### src/rtl/rom_dl_arbiter.sv
// Buffers HPS download bytes and slots them into idle cycles of the core's ROM write port,
// sequencing core reset around the download. Optional checksum: define ROM_DL_CHECKSUM_EN.
module rom_dl_arbiter #(
    parameter int ADDR_W        = 17,
    parameter int FIFO_DEPTH    = 4,
    parameter int MAX_WAIT      = 7,
    parameter int SETTLE_CYCLES = 16
) (
    input  logic              clk_sys,
    input  logic              Reset_n,
    input  logic              dl_active,
    input  logic              dl_wr,
    input  logic [ADDR_W-1:0] dl_addr,
    input  logic [7:0]        dl_data,
    input  logic              cpu_req,
    output logic              cpu_stall,
    output logic              rom_we,
    output logic [ADDR_W-1:0] rom_addr,
    output logic [7:0]        rom_data,
    output logic              core_reset_n,
    output logic              fifo_full,
    output logic              dl_err,
    output logic [15:0]       dl_sum
);
    localparam int PTR_W  = $clog2(FIFO_DEPTH);
    localparam int CNT_W  = PTR_W + 1;
    localparam int WAIT_W = $clog2(MAX_WAIT + 1);
    localparam int SET_W  = $clog2(SETTLE_CYCLES + 1);
    localparam logic [CNT_W-1:0]  DEPTH_C     = CNT_W'(FIFO_DEPTH);
    localparam logic [WAIT_W-1:0] WAIT_MAX_C  = WAIT_W'(MAX_WAIT);
    localparam logic [SET_W-1:0]  SETTLE_LAST = SET_W'(SETTLE_CYCLES - 1);

    typedef enum logic [1:0] {SETTLE, RUN, LOAD, DRAIN} state_t;

    state_t             state, state_nxt;
    logic [ADDR_W+7:0]  fifo_mem [FIFO_DEPTH];
    logic [PTR_W-1:0]   wr_ptr, rd_ptr;
    logic [CNT_W-1:0]   count, count_nxt;
    logic [WAIT_W-1:0]  wait_cnt;
    logic [SET_W-1:0]   settle_cnt;
    logic               push_req, fifo_empty, issue, forced, push_ok, drop, load_entry;

    // A full FIFO still accepts a byte when the head leaves on the same edge.
    always_comb begin
        push_req   = dl_wr & dl_active;
        fifo_empty = (count == '0);
        issue      = !fifo_empty && (!cpu_req || wait_cnt == WAIT_MAX_C);
        forced     = issue & cpu_req;
        push_ok    = push_req && (count != DEPTH_C || issue);
        drop       = push_req && !push_ok;
        count_nxt  = count;
        if (push_ok && !issue) begin
            count_nxt = count + CNT_W'(1);
        end else if (!push_ok && issue) begin
            count_nxt = count - CNT_W'(1);
        end
    end

    // Emptiness is judged on the post-edge count so settle starts on the last pop.
    always_comb begin
        state_nxt = state;
        if (dl_active) begin
            state_nxt = LOAD;
        end else begin
            case (state)
                SETTLE:      state_nxt = (settle_cnt == SETTLE_LAST) ? RUN : SETTLE;
                RUN:         state_nxt = RUN;
                LOAD, DRAIN: state_nxt = (count_nxt == '0) ? SETTLE : DRAIN;
                default:     state_nxt = SETTLE;
            endcase
        end
        load_entry = (state != LOAD) && (state_nxt == LOAD);
    end

    always_ff @(posedge clk_sys) begin
        if (push_ok) begin
            fifo_mem[wr_ptr] <= {dl_addr, dl_data};
        end
    end

    always_ff @(posedge clk_sys or negedge Reset_n) begin
        if (!Reset_n) begin
            state        <= SETTLE;
            settle_cnt   <= '0;
            core_reset_n <= 1'b0;
            wr_ptr       <= '0;
            rd_ptr       <= '0;
            count        <= '0;
            fifo_full    <= 1'b0;
            wait_cnt     <= '0;
            rom_we       <= 1'b0;
            cpu_stall    <= 1'b0;
            rom_addr     <= '0;
            rom_data     <= '0;
            dl_err       <= 1'b0;
        end else begin
            state        <= state_nxt;
            core_reset_n <= (state_nxt == RUN);
            if (state == SETTLE && state_nxt == SETTLE) begin
                settle_cnt <= settle_cnt + SET_W'(1);
            end else begin
                settle_cnt <= '0;
            end

            if (push_ok) begin
                wr_ptr <= wr_ptr + PTR_W'(1);
            end
            if (issue) begin
                rd_ptr               <= rd_ptr + PTR_W'(1);
                {rom_addr, rom_data} <= fifo_mem[rd_ptr];
            end
            count     <= count_nxt;
            fifo_full <= (count_nxt == DEPTH_C);
            rom_we    <= issue;
            cpu_stall <= forced;

            if (fifo_empty || issue) begin
                wait_cnt <= '0;
            end else if (cpu_req && wait_cnt != WAIT_MAX_C) begin
                wait_cnt <= wait_cnt + WAIT_W'(1);
            end

            if (drop) begin
                dl_err <= 1'b1;
            end else if (load_entry) begin
                dl_err <= 1'b0;
            end
        end
    end

`ifdef ROM_DL_CHECKSUM_EN
    always_ff @(posedge clk_sys or negedge Reset_n) begin
        if (!Reset_n) begin
            dl_sum <= '0;
        end else if (load_entry) begin
            dl_sum <= '0;
        end else if (rom_we) begin
            dl_sum <= dl_sum + {8'h00, rom_data};
        end
    end
`else
    assign dl_sum = 16'h0000;
`endif

endmodule

### config.mk
export PLATFORM = ihp-sg13g2
export DESIGN_NAME = rom_dl_arbiter
export DESIGN_NICKNAME = d
export VERILOG_FILES = /design/src/rtl/rom_dl_arbiter.sv
export SDC_FILE = /design/constraint.sdc
export NUM_CORES = 1
export LEC_CHECK = 0
export CAP_MARGIN = 20
export CORE_MARGIN = 20
export CORE_UTILIZATION = 51
export CTS_BUF_LIST = sg13g2_buf_8
export DETAILED_ROUTE_END_ITERATION = 7
export DONT_BUFFER_PORTS = 1
export GPL_ROUTABILITY_DRIVEN = 0
export PLACE_DENSITY = 0.76
export SKIP_CTS_REPAIR_TIMING = 1
export SLEW_MARGIN = 10
export SYNTH_ARGS = -nofsm -noshare
export SYNTH_HDL_FRONTEND = slang
export SYNTH_SLANG_ARGS = --single-unit
### constraint.sdc
create_clock -name clk_sys -period 1.75 [get_ports clk_sys]
set_clock_uncertainty 0.2 [all_clocks]
set_input_delay 0.35 -clock clk_sys [delete_from_list [all_inputs] [get_ports clk_sys]]
set_output_delay 0.35 -clock clk_sys [all_outputs]
set_load 0.005 [all_outputs]
**Word-level counts from Yosys, hierarchy flattened**

Memories as Yosys holds them, arrays and structs flattened. A register that Yosys moved wholly into a read port is not among the register bits.
Cells that the tools add are included.

- $add $sub $neg: 6
- Equality and inequality tests: 11
- Mux-type cells: 13
- Bitwise operators: 2
- Reductions and logical operators: 23

Operator list:

| cell | number |
|---|---|
| $mux 3 | 4 |
| $logic_and 1x1->1 | 8 |
| $add 3x1->3 const B | 2 |
| $eq 2x2->1 const B | 3 |
| $eq 3x3->1 const B | 2 |
| $logic_not 3->1 | 2 |
| $ne 3x3->1 const B | 2 |
| $pmux 2 s3 | 1 |
| $add 5x1->5 const B | 1 |
| $eq 5x4->1 const B | 1 |
| $logic_not 1->1 | 5 |
| $mux 1 | 5 |
| $mux 5 | 1 |
| $add 2x1->2 const B | 2 |
| $eq 2x1->1 const B | 2 |
| $logic_not 2->1 | 2 |
| $mux 2 | 2 |
| $reduce_bool 2->1 | 2 |
| $logic_or 1x1->1 | 3 |
| $sub 3x1->3 const B | 1 |
| $and 1x1->1 | 2 |
| $ne 2x2->1 const B | 1 |
| $reduce_or 2->1 | 1 |

- Register bits after elaboration: 22
- RAM bits: 100
- Input bits: 30
- Output and inout bits: 46
- Logic and storage cells: 67
- Memories kept: 1

Memories:

| name | depth | width | read ports | clocked after memory_dff | write ports | line | RTL |
|---|---|---|---|---|---|---|---|
| fifo_mem | 4 | 25 | 1 | 1 | 1 | 36 | `logic [ADDR_W+7:0] fifo_mem [FIFO_DEPTH];` |

**Logic depth before layout (Yosys ltp)**

- Depth after elaboration: 17
- Mapped depth: 8
- Gate-level depth less buffers: 4

**Worst setup path before layout**

No wires, ideal clock.

- Kind: input -> register
- Start: in cpu_req
- End: mem fifo_mem[0][10] in the netlist's numbering
- Setup time: 0.117 ns
- Arrival: 1.177 ns
- Required time: 1.433 ns
- Setup slack: 0.256 ns
- Cell stages on the path: 8
- Path buffers: 4
- Path through: buf_4 -> inv_1 -> or4_1 -> buf_8 -> and4_1 -> buf_8 -> buf_8 -> mux2_1

- Cells in the longest elaborated chain, start to end: 7

Ends and longest elaborated chain:

| item | line | RTL |
|---|---|---|
| start, declared | 15 | `input logic cpu_req,` |
| $logic_not 1->1 | 47 | `issue = !fifo_empty && (!cpu_req \|\| wait_cnt == WAIT_MAX_C);` |
| $logic_or 1x1->1 | 47 |  |
| $logic_and 1x1->1 | 47 |  |
| $logic_or 1x1->1 | 49 | `push_ok = push_req && (count != DEPTH_C \|\| issue);` |
| $logic_and 1x1->1 | 49 |  |
| $mux 1 | 76 | `if (push_ok) begin` |
| $mux 1 (not written as such) | 77 | `fifo_mem[wr_ptr] <= {dl_addr, dl_data};` |
| end, declared | 36 |  |

No other way between the ends.

**Worst setup path after layout**

- Start: reg wait_cnt[1]
- End: mem fifo_mem[3][21] in the netlist's numbering

- Cells in the longest elaborated chain, start to end: 7

Ends and longest elaborated chain:

| item | line | RTL |
|---|---|---|
| start, declared | 39 | `logic [WAIT_W-1:0] wait_cnt;` |
| start signal, assigned | 120 | `wait_cnt <= wait_cnt + WAIT_W'(1);` |
| $eq 3x3->1 | 47 |  |
| $logic_or 1x1->1 | 47 |  |
| $logic_and 1x1->1 | 47 |  |
| $logic_or 1x1->1 | 49 |  |
| $logic_and 1x1->1 | 49 |  |
| $mux 1 | 76 |  |
| $mux 1 (not written as such) | 77 |  |

No other way between the ends.

==> summary.txt <==
Layout
  – Final Core Density: 0.632
  – Filler Cell Count: between 1,000 and 1,500
  – Share of layout cells above drive strength 1: 0.116
  – Antenna cells: 0
  – Area Overhead vs Synth: 19.0%
  – FF+latch area: slightly above 0.007 mm2
  – Most frequent cells in the layout: dfrbpq_1, mux2_1, tiehi, buf_8, dlygate4sd3_1
  – Area of the multi-input gates: a little over 0.004 mm2
  – Non-filler cells, final: between 600 and 700
  – Final #Nets: 650
  – Post-route cell area: about 0.014 mm2
  – Commonest non-fill, non-tap cell in the layout: dfrbpq_1

Global route
  – Grt Metal4 use: 0.00241
  – First-pass GRT wire length: about 28 mm
  – Most used routing layer: Metal2
  – Vias in the first global route: between 3,000 and 4,000
  – Largest net degree at the start of global routing: 48
  – Grt ovf: 0
  – Tot GR Track Use: 0.0692
  – Antenna violations before repair: 0
  – Metal3 Usage GRT: 0.115
  – Metal2 Use GR: 0.165

Routing
  – Vias/cell: 5.76
  – Router iterations before antenna repair: 4
  – Initial drt markers: roughly 140
  – Final wirelength: 19.0 mm
  – Antenna-violating nets left: 0
  – Drt drc: 0
  – DR WL/cell: roughly 30 um
  – Via count: between 3,000 and 4,000

Critical path
  – Setup CP Type: flip-flop to flip-flop
  – Worst Setup SP: wait_cnt[1]
  – Worst R2R Start: wait_cnt[1]
  – CP Data Arrival Time: 1.61 ns
  – Startpoint types: flip-flop
  – Critical Path Sink Type: flip-flop
  – Worst EP required: 1.73 ns
  – Worst-path maximum fanout: 6

Pwr
  – Leakage: between 600 and 700 nW
  – IR drop worst, VDD: ~7600 uV
  – PwrDens: about 930 mW/mm2

Flow run
  – Maxcap violations: 0

Yosys
  – Leading area contributor after synthesis: dfrbpq_1
  – Cell Area, Synth: approximately 0.012 mm2
  – Ys Warns: 1
  – Synth top area share: 0.601
  – Netlist cell types: 33
  – Main flop type after synthesis: dfrbpq_1
  – Avg Inst Size Synth: between 20 and 30 um2
  – Synth area leaders: dfrbpq_1, mux2_1, mux4_1, buf_8, buf_16
  – Cells after Synth: 426
  – Register bit total from synthesis: between 100 and 150
  – Sequential area share after synthesis: 0.601

Timing
  – Max-fanout violation count: 3
  – Tmin final: roughly 1.6 ns
  – Slew Limit Fails: 0
  – Worst slew pin tran: between 0.6 and 0.7 ns
  – Endpoints failing setup: 0
  – Worst relative slew slack: 0.745
  – Final worst path period share: 0.932
  – Final Hold Vio Count: 0
  – Peak Freq: 613 MHz

CTS
  – Clk root buf: buf_8
  – CTS Buffer Depth: 3
  – CTS buffer count: 49
  – CTS tree: built
  – Clock-pin slew on the worst setup and hold paths: approximately 0.02 ns
  – H-tree levels: 5
  – Clk sinks: 147
  – Clock latency at the later pin of the worst-skew pair: around 0.31 ns

Placement
  – DP Area: ~0.012 mm2
  – Dpl hpwl: about 13 mm
  – Placed cells: roughly 540
  – Port Buffers: 0

Outcome
  – Failing checks: max-fanout violations
  – Status: complete, but fails checks

Worst hold path
  – Hold Startpoint: cpu_req
  – HP Class: primary input to flip-flop

Die
  – # Taps: 0
  – I/O Pins: 76
  – Die width: around 190 um
  – Die height: just under 200 um
  – Site Rows: 39
  – Core Region: 0.0226 mm2
  – Initial Util: 0.531
  – Die footprint: 0.0374 mm2
[cells by family after synthesis]
kind of cell,Yosys count,share of synthesized area
xor gates and xnor gates,11,0.0133
and+or+nand+nor,50,0.0389
muxes,152,0.273
other,2,0.00121
buffers and inverters,51,0.0618
DFF,147,0.601
AOI/OAI and AO/OA,13,0.0112
[Yosys cell counts, types with 2 or more instances]
library cell	n
dfrbpq_1	147
mux2_1	122
mux4_1	25
buf_1	20
buf_8	12
nor2_1	10
nand2_1	8
xnor2_1	7
buf_2	6
inv_1	6
mux2_2	5
nand2b_1	5
nand4_1	5
nor3_1	5
o21ai_1	5
a21oi_1	4
buf_16	4
nand3_1	4
or2_1	4
xor2_1	4
and4_1	3
buf_4	3
a221oi_1	2
[power breakdown]
part | switching [mW] | internal, mW
logic | 0.930 | 1.84
registers | 0.614 | 6.71
clock network | 1.04 | 2.07
[area by class of cell]
| class | instances | share of cell area |
|---|---|---|
| multi-input combinational | 226 | 0.282 |
| clock buffer | 49 | 0.0811 |
| clock inverter | 13 | 0.00496 |
| tie | 116 | 0.0590 |
| sequential | 147 | 0.505 |
| inverter | 6 | 0.00229 |
| timing repair buffer | 74 | 0.0653 |
[per-layer routing]
metal | share of wire | up-vias | wire, um
Metal5 | 0 | - | 0
Metal2 | 0.54 | 1633 | 10200
Metal4 | 0.012 | 0 | 234
Metal3 | 0.45 | 38 | 8550
Metal1 | - | 1962 | -
[critical path, stage by stage, from the launching register on]
cell      delay, ns
dfrbpq_1       0.21
and3_1         0.14
or4_1          0.10
buf_1          0.14
and4_1         0.29
buf_1          0.22
mux2_1         0.20
[final timing paths]
kind	to	slack, ns	depth (start not counted)
setup / recovery	fifo_mem[3][21]	0.12	6
hold / removal	cpu_stall	0.03	3
setup reg to reg	fifo_mem[3][21]	0.12	6
hold reg to reg	settle_cnt[4]	0.09	2
max in group asynchronous	rom_data[6]	0.41	1
min in group asynchronous	rom_addr[11]	0.65	1
[through the flow]
| stage | hold slack [ns] | power [mW] | setup TNS [ns] | setup slack (ns) |
|---|---|---|---|---|
| floorplan | 0.0605 | 9.50 | 0 | 0.256 |
| detailed placement | 0.0776 | 10.1 | -0.000591 | -0.000591 |
| finish | 0.0283 | 13.2 | 0 | 0.118 |
| global route | 0.00243 | 13.8 | -0.000555 | -0.000555 |
| global placement | 0.0731 | 9.96 | 0 | 0.0324 |
| CTS | -0.122 | 13.2 | 0 | 0.00236 |
[flip-flops by register name, indices dropped and copies added (netlist names)]
name,cells
wr_ptr,2
fifo_full,1
rd_ptr,2
settle_cnt,5
cpu_stall,1
rom_addr,17
rom_data,8
count,3
fifo_mem,100
dl_err,1
wait_cnt,3
state,2
rom_we,1
core_reset_n,1
No activity file was read; power rests on OpenSTA's default activity.
